===== config.mk =====
export PLATFORM = asap7
export DESIGN_NAME = led_show_sequencer
export DESIGN_NICKNAME = d
export VERILOG_FILES = /design/src/rtl/led_show_sequencer.sv
export SDC_FILE = /design/constraint.sdc
export NUM_CORES = 1
export LEC_CHECK = 0
export ABC_CLOCK_PERIOD_IN_PS = 515
export BUFFER_PORTS_ARGS = -buffer_cell BUFx2_ASAP7_75t_R
export CAP_MARGIN = 40
export CORE_MARGIN = 3
export CORE_UTILIZATION = 45
export CORNER = BC
export DETAILED_ROUTE_END_ITERATION = 8
export SLEW_MARGIN = 20
export SYNTH_ARGS = -nofsm -noshare
export SYNTH_HDL_FRONTEND = slang
export SYNTH_SLANG_ARGS = --single-unit

===== constraint.sdc =====
# times in ps, capacitances in fF
create_clock -name clk -period 515 [get_ports clk]
set_input_delay 103 -clock clk [delete_from_list [all_inputs] [get_ports clk]]
set_output_delay 103 -clock clk [all_outputs]
set_load 1 [all_outputs]

===== src/rtl/led_show_sequencer.sv =====
// Show controller for the 16-LED shifter: walks blink, right, left, centre-out
// and outside-in phases, emitting single-cycle load/step strobes on one clock.
module led_show_sequencer #(
  parameter int unsigned DIV0  = 100_000_000,
  parameter int unsigned DIV1  = 50_000_000,
  parameter int unsigned DIV2  = 20_000_000,
  parameter int unsigned DIV3  = 10_000_000,
  parameter int unsigned CNT_W = 27
) (
  input  logic       clk,
  input  logic       rst,
  input  logic       start,
  input  logic       stop,
  input  logic       pause,
  input  logic       loop_en,
  input  logic [1:0] sel_freq,
  input  logic [7:0] steps,
  output logic       shf_load,
  output logic       shf_step,
  output logic [1:0] shf_mode,
  output logic       shf_manual,
  output logic [2:0] phase,
  output logic       busy,
  output logic       done
);

  typedef enum logic [1:0] {
    S_IDLE,
    S_LOAD,
    S_RUN,
    S_DONE
  } state_e;

  localparam logic [CNT_W-1:0] DIV0_M1 = CNT_W'(DIV0 - 1);
  localparam logic [CNT_W-1:0] DIV1_M1 = CNT_W'(DIV1 - 1);
  localparam logic [CNT_W-1:0] DIV2_M1 = CNT_W'(DIV2 - 1);
  localparam logic [CNT_W-1:0] DIV3_M1 = CNT_W'(DIV3 - 1);

  state_e           state_q, state_d;
  logic [CNT_W-1:0] presc_q, presc_d;
  logic [CNT_W-1:0] div_m1;
  logic [7:0]       step_cnt_q, step_cnt_d;
  logic [7:0]       steps_q, steps_d;
  logic [1:0]       sel_q, sel_d;
  logic [2:0]       phase_q, phase_d;
  logic             load_q, load_d;
  logic             step_q, step_d;
  logic             manual_q, manual_d;
  logic [1:0]       mode_q, mode_d;
  logic             busy_q, busy_d;
  logic             done_q, done_d;
  logic             tc;
  logic             last_step;
  logic             counting;

  always_comb begin
    unique case (sel_q)
      2'd0:    div_m1 = DIV0_M1;
      2'd1:    div_m1 = DIV1_M1;
      2'd2:    div_m1 = DIV2_M1;
      default: div_m1 = DIV3_M1;
    endcase
  end

  assign tc        = (presc_q == div_m1);
  assign last_step = step_q && (step_cnt_q == (steps_q - 8'd1));
  // The LOAD cycle itself is prescaler count 0, so the first step lands DIVsel cycles after it.
  assign counting  = (state_q == S_LOAD) || ((state_q == S_RUN) && !pause);

  always_comb begin
    state_d = state_q;
    phase_d = phase_q;
    steps_d = steps_q;
    sel_d   = sel_q;

    unique case (state_q)
      S_IDLE, S_DONE: begin
        if (start) begin
          state_d = S_LOAD;
          phase_d = '0;
          steps_d = (steps == '0) ? 8'd1 : steps;
        end
      end
      S_LOAD: state_d = S_RUN;
      S_RUN: begin
        if (last_step) begin
          if (phase_q == 3'd4) begin
            if (loop_en) begin
              state_d = S_LOAD;
              phase_d = '0;
            end else begin
              state_d = S_DONE;
            end
          end else begin
            state_d = S_LOAD;
            phase_d = phase_q + 3'd1;
          end
        end
      end
      default: state_d = S_IDLE;
    endcase

    if (stop) begin
      state_d = S_IDLE;
      phase_d = '0;
    end

    if (state_d == S_LOAD) begin
      sel_d = sel_freq;
    end
  end

  always_comb begin
    presc_d    = presc_q;
    step_cnt_d = step_cnt_q;
    step_d     = 1'b0;

    if (state_d != S_RUN) begin
      presc_d    = '0;
      step_cnt_d = '0;
    end else begin
      if (counting) begin
        presc_d = tc ? '0 : presc_q + CNT_W'(1);
        step_d  = tc;
      end
      if (step_q) begin
        step_cnt_d = step_cnt_q + 8'd1;
      end
    end
  end

  always_comb begin
    load_d   = (state_d == S_LOAD);
    busy_d   = (state_d == S_LOAD) || (state_d == S_RUN);
    done_d   = (state_d == S_DONE);
    manual_d = manual_q;
    mode_d   = mode_q;

    if (state_d == S_IDLE) begin
      manual_d = 1'b1;
      mode_d   = 2'd0;
    end else if (state_d == S_LOAD) begin
      unique case (phase_d)
        3'd0: begin manual_d = 1'b0; mode_d = 2'd0; end
        3'd1: begin manual_d = 1'b1; mode_d = 2'd0; end
        3'd2: begin manual_d = 1'b1; mode_d = 2'd1; end
        3'd3: begin manual_d = 1'b1; mode_d = 2'd2; end
        default: begin manual_d = 1'b1; mode_d = 2'd3; end
      endcase
    end
  end

  always_ff @(posedge clk) begin
    if (!rst) begin
      state_q    <= S_IDLE;
      presc_q    <= '0;
      step_cnt_q <= '0;
      steps_q    <= 8'd1;
      sel_q      <= '0;
      phase_q    <= '0;
      load_q     <= 1'b0;
      step_q     <= 1'b0;
      manual_q   <= 1'b1;
      mode_q     <= '0;
      busy_q     <= 1'b0;
      done_q     <= 1'b0;
    end else begin
      state_q    <= state_d;
      presc_q    <= presc_d;
      step_cnt_q <= step_cnt_d;
      steps_q    <= steps_d;
      sel_q      <= sel_d;
      phase_q    <= phase_d;
      load_q     <= load_d;
      step_q     <= step_d;
      manual_q   <= manual_d;
      mode_q     <= mode_d;
      busy_q     <= busy_d;
      done_q     <= done_d;
    end
  end

  assign shf_load   = load_q;
  assign shf_step   = step_q;
  assign shf_mode   = mode_q;
  assign shf_manual = manual_q;
  assign phase      = phase_q;
  assign busy       = busy_q;
  assign done       = done_q;

endmodule


==> run metrics, run 1 <==
Power, Total 336 uW; areal power density over the cells 6550 nW/um^2; Post-DP HPWL 694 um; Final min period 309 ps; total standard cell area after synthesis 46.7 sq um; outcome completed; clock network latency to the later pin of the worst-skew pair 45 ps; aggregate routed wire length 896 um; number of distinct library cell variants in the gate-level netlist after synthesis 41; maximum number of buffers from clock root to sink 2; top-level I/O count 26; Data arrival, critical path 354 ps; setup repair after global routing missed its margin false; Fin. Hold Viols 0; aggregate global-route resource usage 4.14%; area overhead of the layout relative to synthesis 9.90%; number of buffers added on ports 25; drt drc 0; Hold Buf Count CTS 0; final setup TNS 0 ps; number of DRC markers after the initial detailed-route iteration 65; P_sw 86.5 uW; Clk pin slew, worst setup/hold paths 23 ps; smallest setup slack after layout 206 ps; Internal Pwr Total 250 uW; switching part of the total power 25.7%; Core Area 98.7 sq um; final standard cell utilization of the core 52.0%; number of placed instances with taps included 446; WS Path Type reg -> reg; transition time of the tightest slew-check pin 90.8 ps; area share of the leading cell type in the synthesized netlist 35.6%; Crit. End Element flip-flop; average cell area after synthesis 0.130 sq um; y dimension of the die 16.2 um; Die Span X 16.2 um; combinational group share of total power 10.9%; total length of routed M3 wires 395 um; required time reported for the critical path endpoint 560 ps; cell taking the most area after synthesis DFFHQNx1; number of clock buffers inserted by TritonCTS 9; number of setup violations in the final report 0; cell chosen for the clock root BUFx2; Crit Path Max Fanout 18; worst slack at placement 167 ps; total of flip-flops plus latches after synthesis 57; Die Area 262 sq um; worst slew margin relative to its limit 71.6%; Post-Syn Nets 376; category of the worst setup path launch point flip-flop; Rows 36; DR pass1 iterations 2; max frequency 3230 MHz; total inserted antenna cells 0; static leakage 32.2 nW; number of setup buffers added after CTS 0; number of max-slew violations in the final report 0; net count reported at finish 401; Hold Crit Class reg -> reg; fraction of final layout cells sized beyond drive strength 1 33.2%; global-route wire length before repair 1420 um; synthesized instance count 360; number of nets with antenna violations after routing 0; TritonCTS sink count 57; maximum capacitance violations 0; part of the power in registers 51.9%; total routed wire length on the M2 layer 374 um; vias after detailed routing 3242; leading cell types by total area after synthesis DFFHQNx1 (36%), AND3x1 (6.6%), NAND2x1 (6.2%); pin count of the biggest net entering global routing 19; Initial Util 47.3%; portion of the clock cycle consumed by the worst path in the final layout 60.1%; clock share of power 37.1%; aggregate global routing overflow 0; skew final 4.05 ps; vias in the first global route 2960; CTS tree built; worst supply voltage drop on vdd 2.27 mV; Resized cells post-CTS 0; register area share after synthesis 35.6%; routability-driven placement congestion ratio 0.550; warning count from the yosys run 1; H-tree level count 3; detail-routed via count per cell 7.03; Detail Route M4 WL 83 um; Final Non-Filler Cells 461; WL/cell 1.94 um
==> routing by layer <==
metal / GRT usage, % / up-vias / part of all wire [%]
M1: - / 1320 / -
M2: 9.19 / 1768 / 42
M3: 7.27 / 130 / 44
M4: 2.05 / 24 / 9.3
M5: 1.81 / 0 / 4.8
M6: 0 / 0 / 0
M7: 0 / - / 0
==> stage by stage <==
step | instance area, sq um | hold WS (ps)
floorplan | 46.7 | 38.9
global placement | 49.7 | 40.6
detailed placement | 49.8 | 41.3
CTS | 51.3 | 42.4
global route | 51.3 | 42.9
finish | 51.3 | 42.1
==> cell families after synthesis <==
kind of cell / Yosys count / share of synthesized area (%)
AND/OR/NAND/NOR: 163 / 32.9
AO/OA/AOI/OAI: 75 / 19.3
flip-flops: 57 / 35.6
buffers and inverters: 45 / 5.25
XOR/XNOR: 20 / 6.93
==> area by class of cell <==
type	instances	area [sq um]
fillers	505	47.4
multi-input cells	258	27.6
flip-flops and latches	57	16.6
well taps	72	2.10
repair buffers	26	1.97
inverters	33	1.50
clock buffers	14	1.43
clock inverters	1	0.0729
==> worst paths after layout <==
kind / start / cells past startpoint / slack, ps / end
max: steps_q[3]$_SDFFE_PN0P_ / 9 / 206 / presc_q[14]$_SDFFE_PP0P_
min: shf_mode[0]$_SDFFE_PP0P_ / 1 / 42 / shf_mode[0]$_SDFFE_PP0P_
max reg2reg: steps_q[3]$_SDFFE_PN0P_ / 9 / 206 / presc_q[14]$_SDFFE_PP0P_
min reg2reg: shf_mode[0]$_SDFFE_PP0P_ / 1 / 42 / shf_mode[0]$_SDFFE_PP0P_
==> Yosys cell counts <==
library cell / instances
BUFx6f: 1
OAI21x1: 14
AO32x1: 1
OR4x2: 2
AND2x2: 21
DFFHQNx1: 57
AOI21x1: 6
AOI211x1: 3
NOR3x1: 2
OR2x4: 1
OR3x1: 21
OR5x1: 4
OR3x4: 1
XOR2x2: 9
AND4x1: 5
AO21x1: 17
AND2x4: 1
OR5x2: 1
NAND3x1: 4
OAI22x1: 1
NOR2x1: 4
AOI221x1: 1
OA21x2: 6
AO31x2: 1
XNOR2x2: 9
AO211x2: 1
AOI22x1: 1
AO22x1: 1
AND5x1: 3
OR2x2: 13
OA211x2: 18
OR4x1: 11
OA31x2: 2
AND3x2: 1
AO221x1: 2
INVx1: 32
NAND2x1: 33
BUFx2: 11
INVx5: 1
XNOR2x1: 2
AND3x1: 35
==> cell usage in the layout, fill, tap and decap left out, types with 2 or more instances in the layout <==
cell / n
AOI21x1: 6
AO221x1: 2
XNOR2x2: 9
OR4x2: 2
INVx1: 32
AND5x1: 3
AND4x1: 5
XNOR2x1: 2
AO21x1: 17
BUFx12: 2
NOR3x1: 2
OA21x2: 6
BUFx2: 35
DFFHQNx1: 57
AND3x1: 35
OR3x1: 21
OA31x2: 2
OR4x1: 11
OAI21x1: 14
AND2x2: 21
OR2x2: 13
NAND3x1: 4
XOR2x2: 9
OR5x1: 4
NAND2x1: 33
OA211x2: 18
NOR2x1: 4
AOI211x1: 3
BUFx4f: 2
==> critical path, cell delays in order, from the launching register on <==
cell and delay (ps):
DFFHQNx1 52, XNOR2x1 26, OR4x1 28, OA211x2 31, NOR3x1 22, AO21x1 29, AOI21x1 18, BUFx6f 22
AND2x2 32, OA211x2 40
==> flip-flops by register name, summed over array words and instances (netlist names) <==
signal / cells
busy: 1
done: 1
phase: 3
presc_q: 27
sel_q: 2
shf_load: 1
shf_manual: 1
shf_mode: 2
shf_step: 1
state_q: 2
step_cnt_q: 8
steps_q: 8
==> power by group through the flow <==
stage,sequential (mW),clock [mW],combinational [mW]
after CTS,0.175,0.126,0.0368
after detailed placement,0.181,0,0.0367
after global routing,0.175,0.132,0.0383
after global placement,0.181,0,0.0363
final,0.175,0.125,0.0367
after floorplan,0.180,0,0.0320
No activity file was read; power rests on OpenSTA's default activity.
==> inputs of run 2 (changes only) <==
- ABC_CLOCK_PERIOD_IN_PS: 515 -> 280
- PLACE_DENSITY: default -> 0.67
- clock period: 515 -> 280 ps (I/O delays scaled with it)
==> run metrics, run 2 (synthesis gave the netlist of run 1 again) <==
startpoint of the most critical hold path steps[1] (was shf_mode[0]$_SDFFE_PP0P_); areal power density over the cells 11500 nW/um^2 (was 6550 nW/um^2); CP startpoint steps_q[1]$_SDFFE_PN0P_ (was steps_q[3]$_SDFFE_PN0P_); Post-DP HPWL 675 um (was 694 um); vias after detailed routing 3290 (was 3242); static leakage 34.4 nW (was 32.2 nW); Reg-to-Reg Start steps_q[1]$_SDFFE_PN0P_ (was steps_q[3]$_SDFFE_PN0P_); outcome completed (unchanged); critical path, cell by cell AND4x1, XNOR2x2, OA211x2, OR3x1, OA21x2, OR4x1, OR2x2, OA211x2 (was XNOR2x1, OR4x1, OA211x2, NOR3x1, AO21x1, AOI21x1, BUFx6f, AND2x2, OA211x2); Core Area 98.7 sq um (unchanged); smallest setup slack after layout 13.9 ps (was 206 ps); worst hold-check slack 29.8 ps (was 42.1 ps); vias in the first global route 3100 (was 2960); flip-flop count of the largest register, all copies and words added 27 (unchanged); most common library cell in the layout ignoring fill and taps DFFHQNx1 (unchanged); routability-driven placement congestion ratio 0.583 (was 0.550); Hold Crit Class in -> reg (was reg -> reg); clock network latency to the later pin of the worst-skew pair 45 ps (about the same); number of setup buffers added after CTS 0 (unchanged); Crit Path Max Fanout 5 (was 18); Slowest cell on crit path DFFHQNx1 (unchanged); final standard cell utilization of the core 53.6% (was 52.0%); portion of the clock cycle consumed by the worst path in the final layout 95.0% (was 60.1%); setup repair after global routing missed its margin false (unchanged); Crit. End Element flip-flop (unchanged); pin count of the biggest net entering global routing 20 (was 19); number of nets with antenna violations after routing 0 (unchanged); cell chosen for the clock root BUFx2 (unchanged); aggregate routed wire length 877 um (was 896 um); Fin. Hold Viols 0 (unchanged); maximum number of buffers from clock root to sink 2 (unchanged); CTS tree built (unchanged); TritonCTS sink count 57 (unchanged); leading cell types in the layout, fill and taps excluded DFFHQNx1 (57), AND3x1 (35), BUFx2 (34), NAND2x1 (33), INVx1 (32) (was DFFHQNx1 (57), AND3x1 (35), BUFx2 (35), NAND2x1 (33), INVx1 (32)); cell repeated most along the worst path OA211x2 (unchanged); Resized cells post-CTS 0 (unchanged); worst supply voltage drop on vdd 3.57 mV (was 2.27 mV); buffers plus inverters on the worst setup path 0 (was 1); maximum capacitance violations 0 (unchanged); detail-routed via count per cell 6.85 (was 7.03); Die Area 262 sq um (unchanged); largest registers presc_q x27, step_cnt_q x8, steps_q x8 (unchanged); Rows 36 (unchanged); WS Path Type reg -> reg (unchanged); category of the worst setup path launch point flip-flop (unchanged); Clk pin slew, worst setup/hold paths 22 ps (was 23 ps); drt drc 0 (unchanged); transition time of the tightest slew-check pin 94.2 ps (was 90.8 ps); area overhead of the layout relative to synthesis 13.3% (was 9.90%); worst slack at placement 7.93 ps (was 167 ps); total inserted antenna cells 0 (unchanged); y dimension of the die 16.2 um (unchanged); top-level I/O count 26 (unchanged); total routed wire length on the M2 layer 385 um (was 374 um); Initial Util 47.3% (unchanged); total length of routed M3 wires 383 um (was 395 um); number of DRC markers after the initial detailed-route iteration 87 (was 65); Detail Route M4 WL 73 um (was 83 um); final setup TNS 0 ps (unchanged); fraction of final layout cells sized beyond drive strength 1 36.3% (was 33.2%); required time reported for the critical path endpoint 324 ps (was 560 ps); DR pass1 iterations 4 (was 2); global-route wire length before repair 1430 um (was 1420 um); aggregate global routing overflow 0 (unchanged); number of clock buffers inserted by TritonCTS 9 (unchanged); WL/cell 1.83 um (was 1.94 um); number of buffers added on ports 25 (unchanged); worst reg-to-reg setup slack 14 ps (was 206 ps); Final min period 266 ps (was 309 ps); number of setup violations in the final report 0 (unchanged); maximum cell stage delay along the critical path 53 ps (was 52 ps); H-tree level count 3 (unchanged); Largest Register presc_q (unchanged); max frequency 3760 MHz (was 3230 MHz); Data arrival, critical path 310 ps (was 354 ps); delay-heaviest family, CP simple AND/OR/NAND/NOR gates (was compound AO/OA/AOI/OAI gates); worst slew margin relative to its limit 70.6% (was 71.6%); Die Span X 16.2 um (unchanged); net count reported at finish 420 (was 401); aggregate global-route resource usage 4.11% (was 4.14%); number of max-slew violations in the final report 0 (unchanged); skew final 3.26 ps (was 4.05 ps); Hold Buf Count CTS 0 (unchanged)
## run 2: layout make-up
class                           count  area, sq um
Timing Repair Buffer               45         3.63
Fill cell                         518         45.8
Tap cell                           72         2.10
Inverter                           33         1.50
Clock inverter                      1       0.0729
Sequential cell                    57         16.6
Clock buffer                       14         1.36
Multi-Input combinational cell    258         27.6
## run 2: per-layer routing
| metal | vias to the layer above | part of all wire [%] | track usage [%] |
|---|---|---|---|
| M6 | 0 | 0 | 0 |
| M7 | - | 0 | 0 |
| M3 | 147 | 44 | 7.23 |
| M5 | 0 | 3.9 | 1.69 |
| M2 | 1760 | 44 | 9.45 |
| M1 | 1358 | - | - |
| M4 | 25 | 8.3 | 1.78 |
## run 2: power by group
part / internal (mW) / switching, mW
Combinational: 0.0383 / 0.0384
Sequential: 0.312 / 0.00556
Clock: 0.102 / 0.114
Total: 0.453 / 0.158
## run 2: final timing paths
path,to,cells after the start
worst max register to register,sel_q[1]$_SDFFE_PN0P_,8
worst max-delay path,sel_q[1]$_SDFFE_PN0P_,8
worst min register to register,shf_mode[0]$_SDFFE_PP0P_,1
worst min-delay path,steps_q[1]$_SDFFE_PN0P_,2
## run 2: per-stage QoR
step	area [sq um]	instances	power [mW]
floorplan	46.7	360	0.390
global placement	51.5	465	0.406
detailed placement	51.5	465	0.407
CTS	52.9	480	0.613
global route	52.9	480	0.629
finish	52.9	480	0.611
==> inputs of run 3 (changes only) <==
- CELL_PAD_IN_SITES_DETAIL_PLACEMENT: default -> 0
- CELL_PAD_IN_SITES_GLOBAL_PLACEMENT: default -> 1
- CORE_UTILIZATION: 45 -> 44
- PLACE_DENSITY: 0.67 -> default
- PLACE_DENSITY_LB_ADDON: default -> 0.1
==> run metrics, run 3 (synthesis gave the netlist of run 1 again) <==
Largest Register presc_q (unchanged); Die Area 266 sq um (was 262 sq um); portion of the clock cycle consumed by the worst path in the final layout 96.4% (was 95.0%); maximum capacitance violations 0 (unchanged); H-tree level count 3 (unchanged); transition time of the tightest slew-check pin 95.0 ps (was 94.2 ps); critical path, cell by cell AND4x1, XNOR2x2, OA211x2, OR3x1, OA21x2, OR4x1, OR2x2, OA211x2 (unchanged); skew final 4.26 ps (was 3.26 ps); leading cell types in the layout, fill and taps excluded DFFHQNx1 (57), AND3x1 (35), BUFx2 (34), NAND2x1 (33), INVx1 (32) (unchanged); Crit Path Max Fanout 5 (unchanged); Crit. End Element flip-flop (unchanged); Clk pin slew, worst setup/hold paths 26 ps (was 22 ps); number of clock buffers inserted by TritonCTS 9 (unchanged); outcome completed (unchanged); max frequency 3710 MHz (was 3760 MHz); worst slack at placement 7.41 ps (was 7.93 ps); Post-DP HPWL 689 um (was 675 um); category of the worst setup path launch point flip-flop (unchanged); Resized cells post-CTS 0 (unchanged); fraction of final layout cells sized beyond drive strength 1 36.0% (was 36.3%); clock network latency to the later pin of the worst-skew pair 47 ps (was 45 ps); drt drc 0 (unchanged); cell chosen for the clock root BUFx2 (unchanged); flip-flop and latch area 16.6 sq um (unchanged); Hold Crit Class in -> reg (unchanged); number of max-slew violations in the final report 0 (unchanged); setup repair after global routing missed its margin false (unchanged); aggregate global routing overflow 0 (unchanged); aggregate routed wire length 881 um (was 877 um); aggregate global-route resource usage 4.08% (was 4.11%); total inserted antenna cells 0 (unchanged); Hold Buf Count CTS 0 (unchanged); final setup TNS 0 ps (unchanged); number of DRC markers after the initial detailed-route iteration 89 (was 87); CTS tree built (unchanged); Data arrival, critical path 315 ps (was 310 ps); routability-driven placement congestion ratio 0.568 (was 0.583); maximum number of buffers from clock root to sink 2 (unchanged); WL/cell 1.84 um (was 1.83 um); Slowest cell on crit path DFFHQNx1 (unchanged); number of placed instances with taps included 464 (was 465); multi-input combinational cell area 27.6 sq um (unchanged); detail-routed via count per cell 6.81 (was 6.85); area overhead of the layout relative to synthesis 14.3% (was 13.3%); smallest setup slack after layout 10.2 ps (was 13.9 ps); Rows 37 (was 36); number of setup violations in the final report 0 (unchanged); buffers plus inverters on the worst setup path 0 (unchanged); DR pass1 iterations 4 (unchanged); TritonCTS sink count 57 (unchanged); CP startpoint steps_q[1]$_SDFFE_PN0P_ (unchanged); largest registers presc_q x27, step_cnt_q x8, steps_q x8 (unchanged); most common library cell in the layout ignoring fill and taps DFFHQNx1 (unchanged); cell repeated most along the worst path OA211x2 (unchanged); required time reported for the critical path endpoint 325 ps (was 324 ps); net count reported at finish 417 (was 420); worst slew margin relative to its limit 70.3% (was 70.6%); static leakage 34.8 nW (was 34.4 nW); vias after detailed routing 3270 (was 3290); number of nets with antenna violations after routing 0 (unchanged); vias in the first global route 2901 (was 3100); Die Span X 16.3 um (was 16.2 um); worst reg-to-reg setup slack 10 ps (was 14 ps); Power, Total 701 uW (was 611 uW); top-level I/O count 26 (unchanged); areal power density over the cells 13100 nW/um^2 (was 11500 nW/um^2); Fin. Hold Viols 0 (unchanged); pin count of the biggest net entering global routing 20 (unchanged); count of filler cells inserted in the layout 545 (was 518); maximum cell stage delay along the critical path 54 ps (was 53 ps); total routed wire length on the M2 layer 395 um (was 385 um); Final Non-Filler Cells 480 (unchanged); y dimension of the die 16.3 um (was 16.2 um); Core Area 102 sq um (was 98.7 sq um); flip-flop count of the largest register, all copies and words added 27 (unchanged); worst supply voltage drop on vdd 6.28 mV (was 3.57 mV); Final min period 270 ps (was 266 ps); total length of routed M3 wires 371 um (was 383 um); Reg-to-Reg Start steps_q[1]$_SDFFE_PN0P_ (unchanged); delay-heaviest family, CP simple AND/OR/NAND/NOR gates (unchanged); Initial Util 45.5% (was 47.3%); WS Path Type reg -> reg (unchanged); number of setup buffers added after CTS 0 (unchanged); number of buffers added on ports 25 (unchanged); global-route wire length before repair 1400 um (was 1430 um); Detail Route M4 WL 70 um (was 73 um); startpoint of the most critical hold path rst (was steps[1])
-- run 3: per-stage QoR --
step                utilization [%]  area (sq um)  hold WS, ps
finish                         52.1          53.4         26.3
global route                   52.1          53.4         23.0
CTS                            52.1          53.4         24.2
detailed placement             50.0          51.2         39.9
global placement               50.0          51.2         40.2
floorplan                         -          46.7         38.9
-- run 3: area by class of cell --
type	count	share of cell area, %
clock inverters	3	0.519
flip-flops and latches	57	31.1
repair buffers	42	6.20
well taps	74	4.04
multi-input cells	258	51.7
inverters	33	2.81
clock buffers	13	3.52
-- run 3: path summary, 6_finish.rpt --
check                              to  cells past startpoint
max             sel_q[1]$_SDFFE_PN0P_                      8
min           steps_q[0]$_SDFFE_PN1P_                      2
max reg2reg     sel_q[1]$_SDFFE_PN0P_                      8
min reg2reg  shf_mode[1]$_SDFFE_PP0P_                      1
-- run 3: worst reg2reg max path, stage delays in order, from the launching register on --
cell and delay (ps):
DFFHQNx1 54, AND4x1 30, XNOR2x2 26, OA211x2 26, OR3x1 30, OA21x2 23, OR4x1 34, OR2x2 20
OA211x2 25
-- run 3: power by group --
part           leakage (nW)  switching, mW  internal (mW)
clock network          1.83          0.131          0.178
logic                  23.6         0.0375         0.0369
registers              9.29        0.00593          0.312
total                  34.8          0.175          0.526
-- run 3: layer usage --
layer / share of wire [%] / track usage [%]
M7: 0 / 0
M6: 0 / 0
M5: 4.9 / 1.70
M4: 7.9 / 2.21
M3: 42 / 6.65
M2: 45 / 9.57
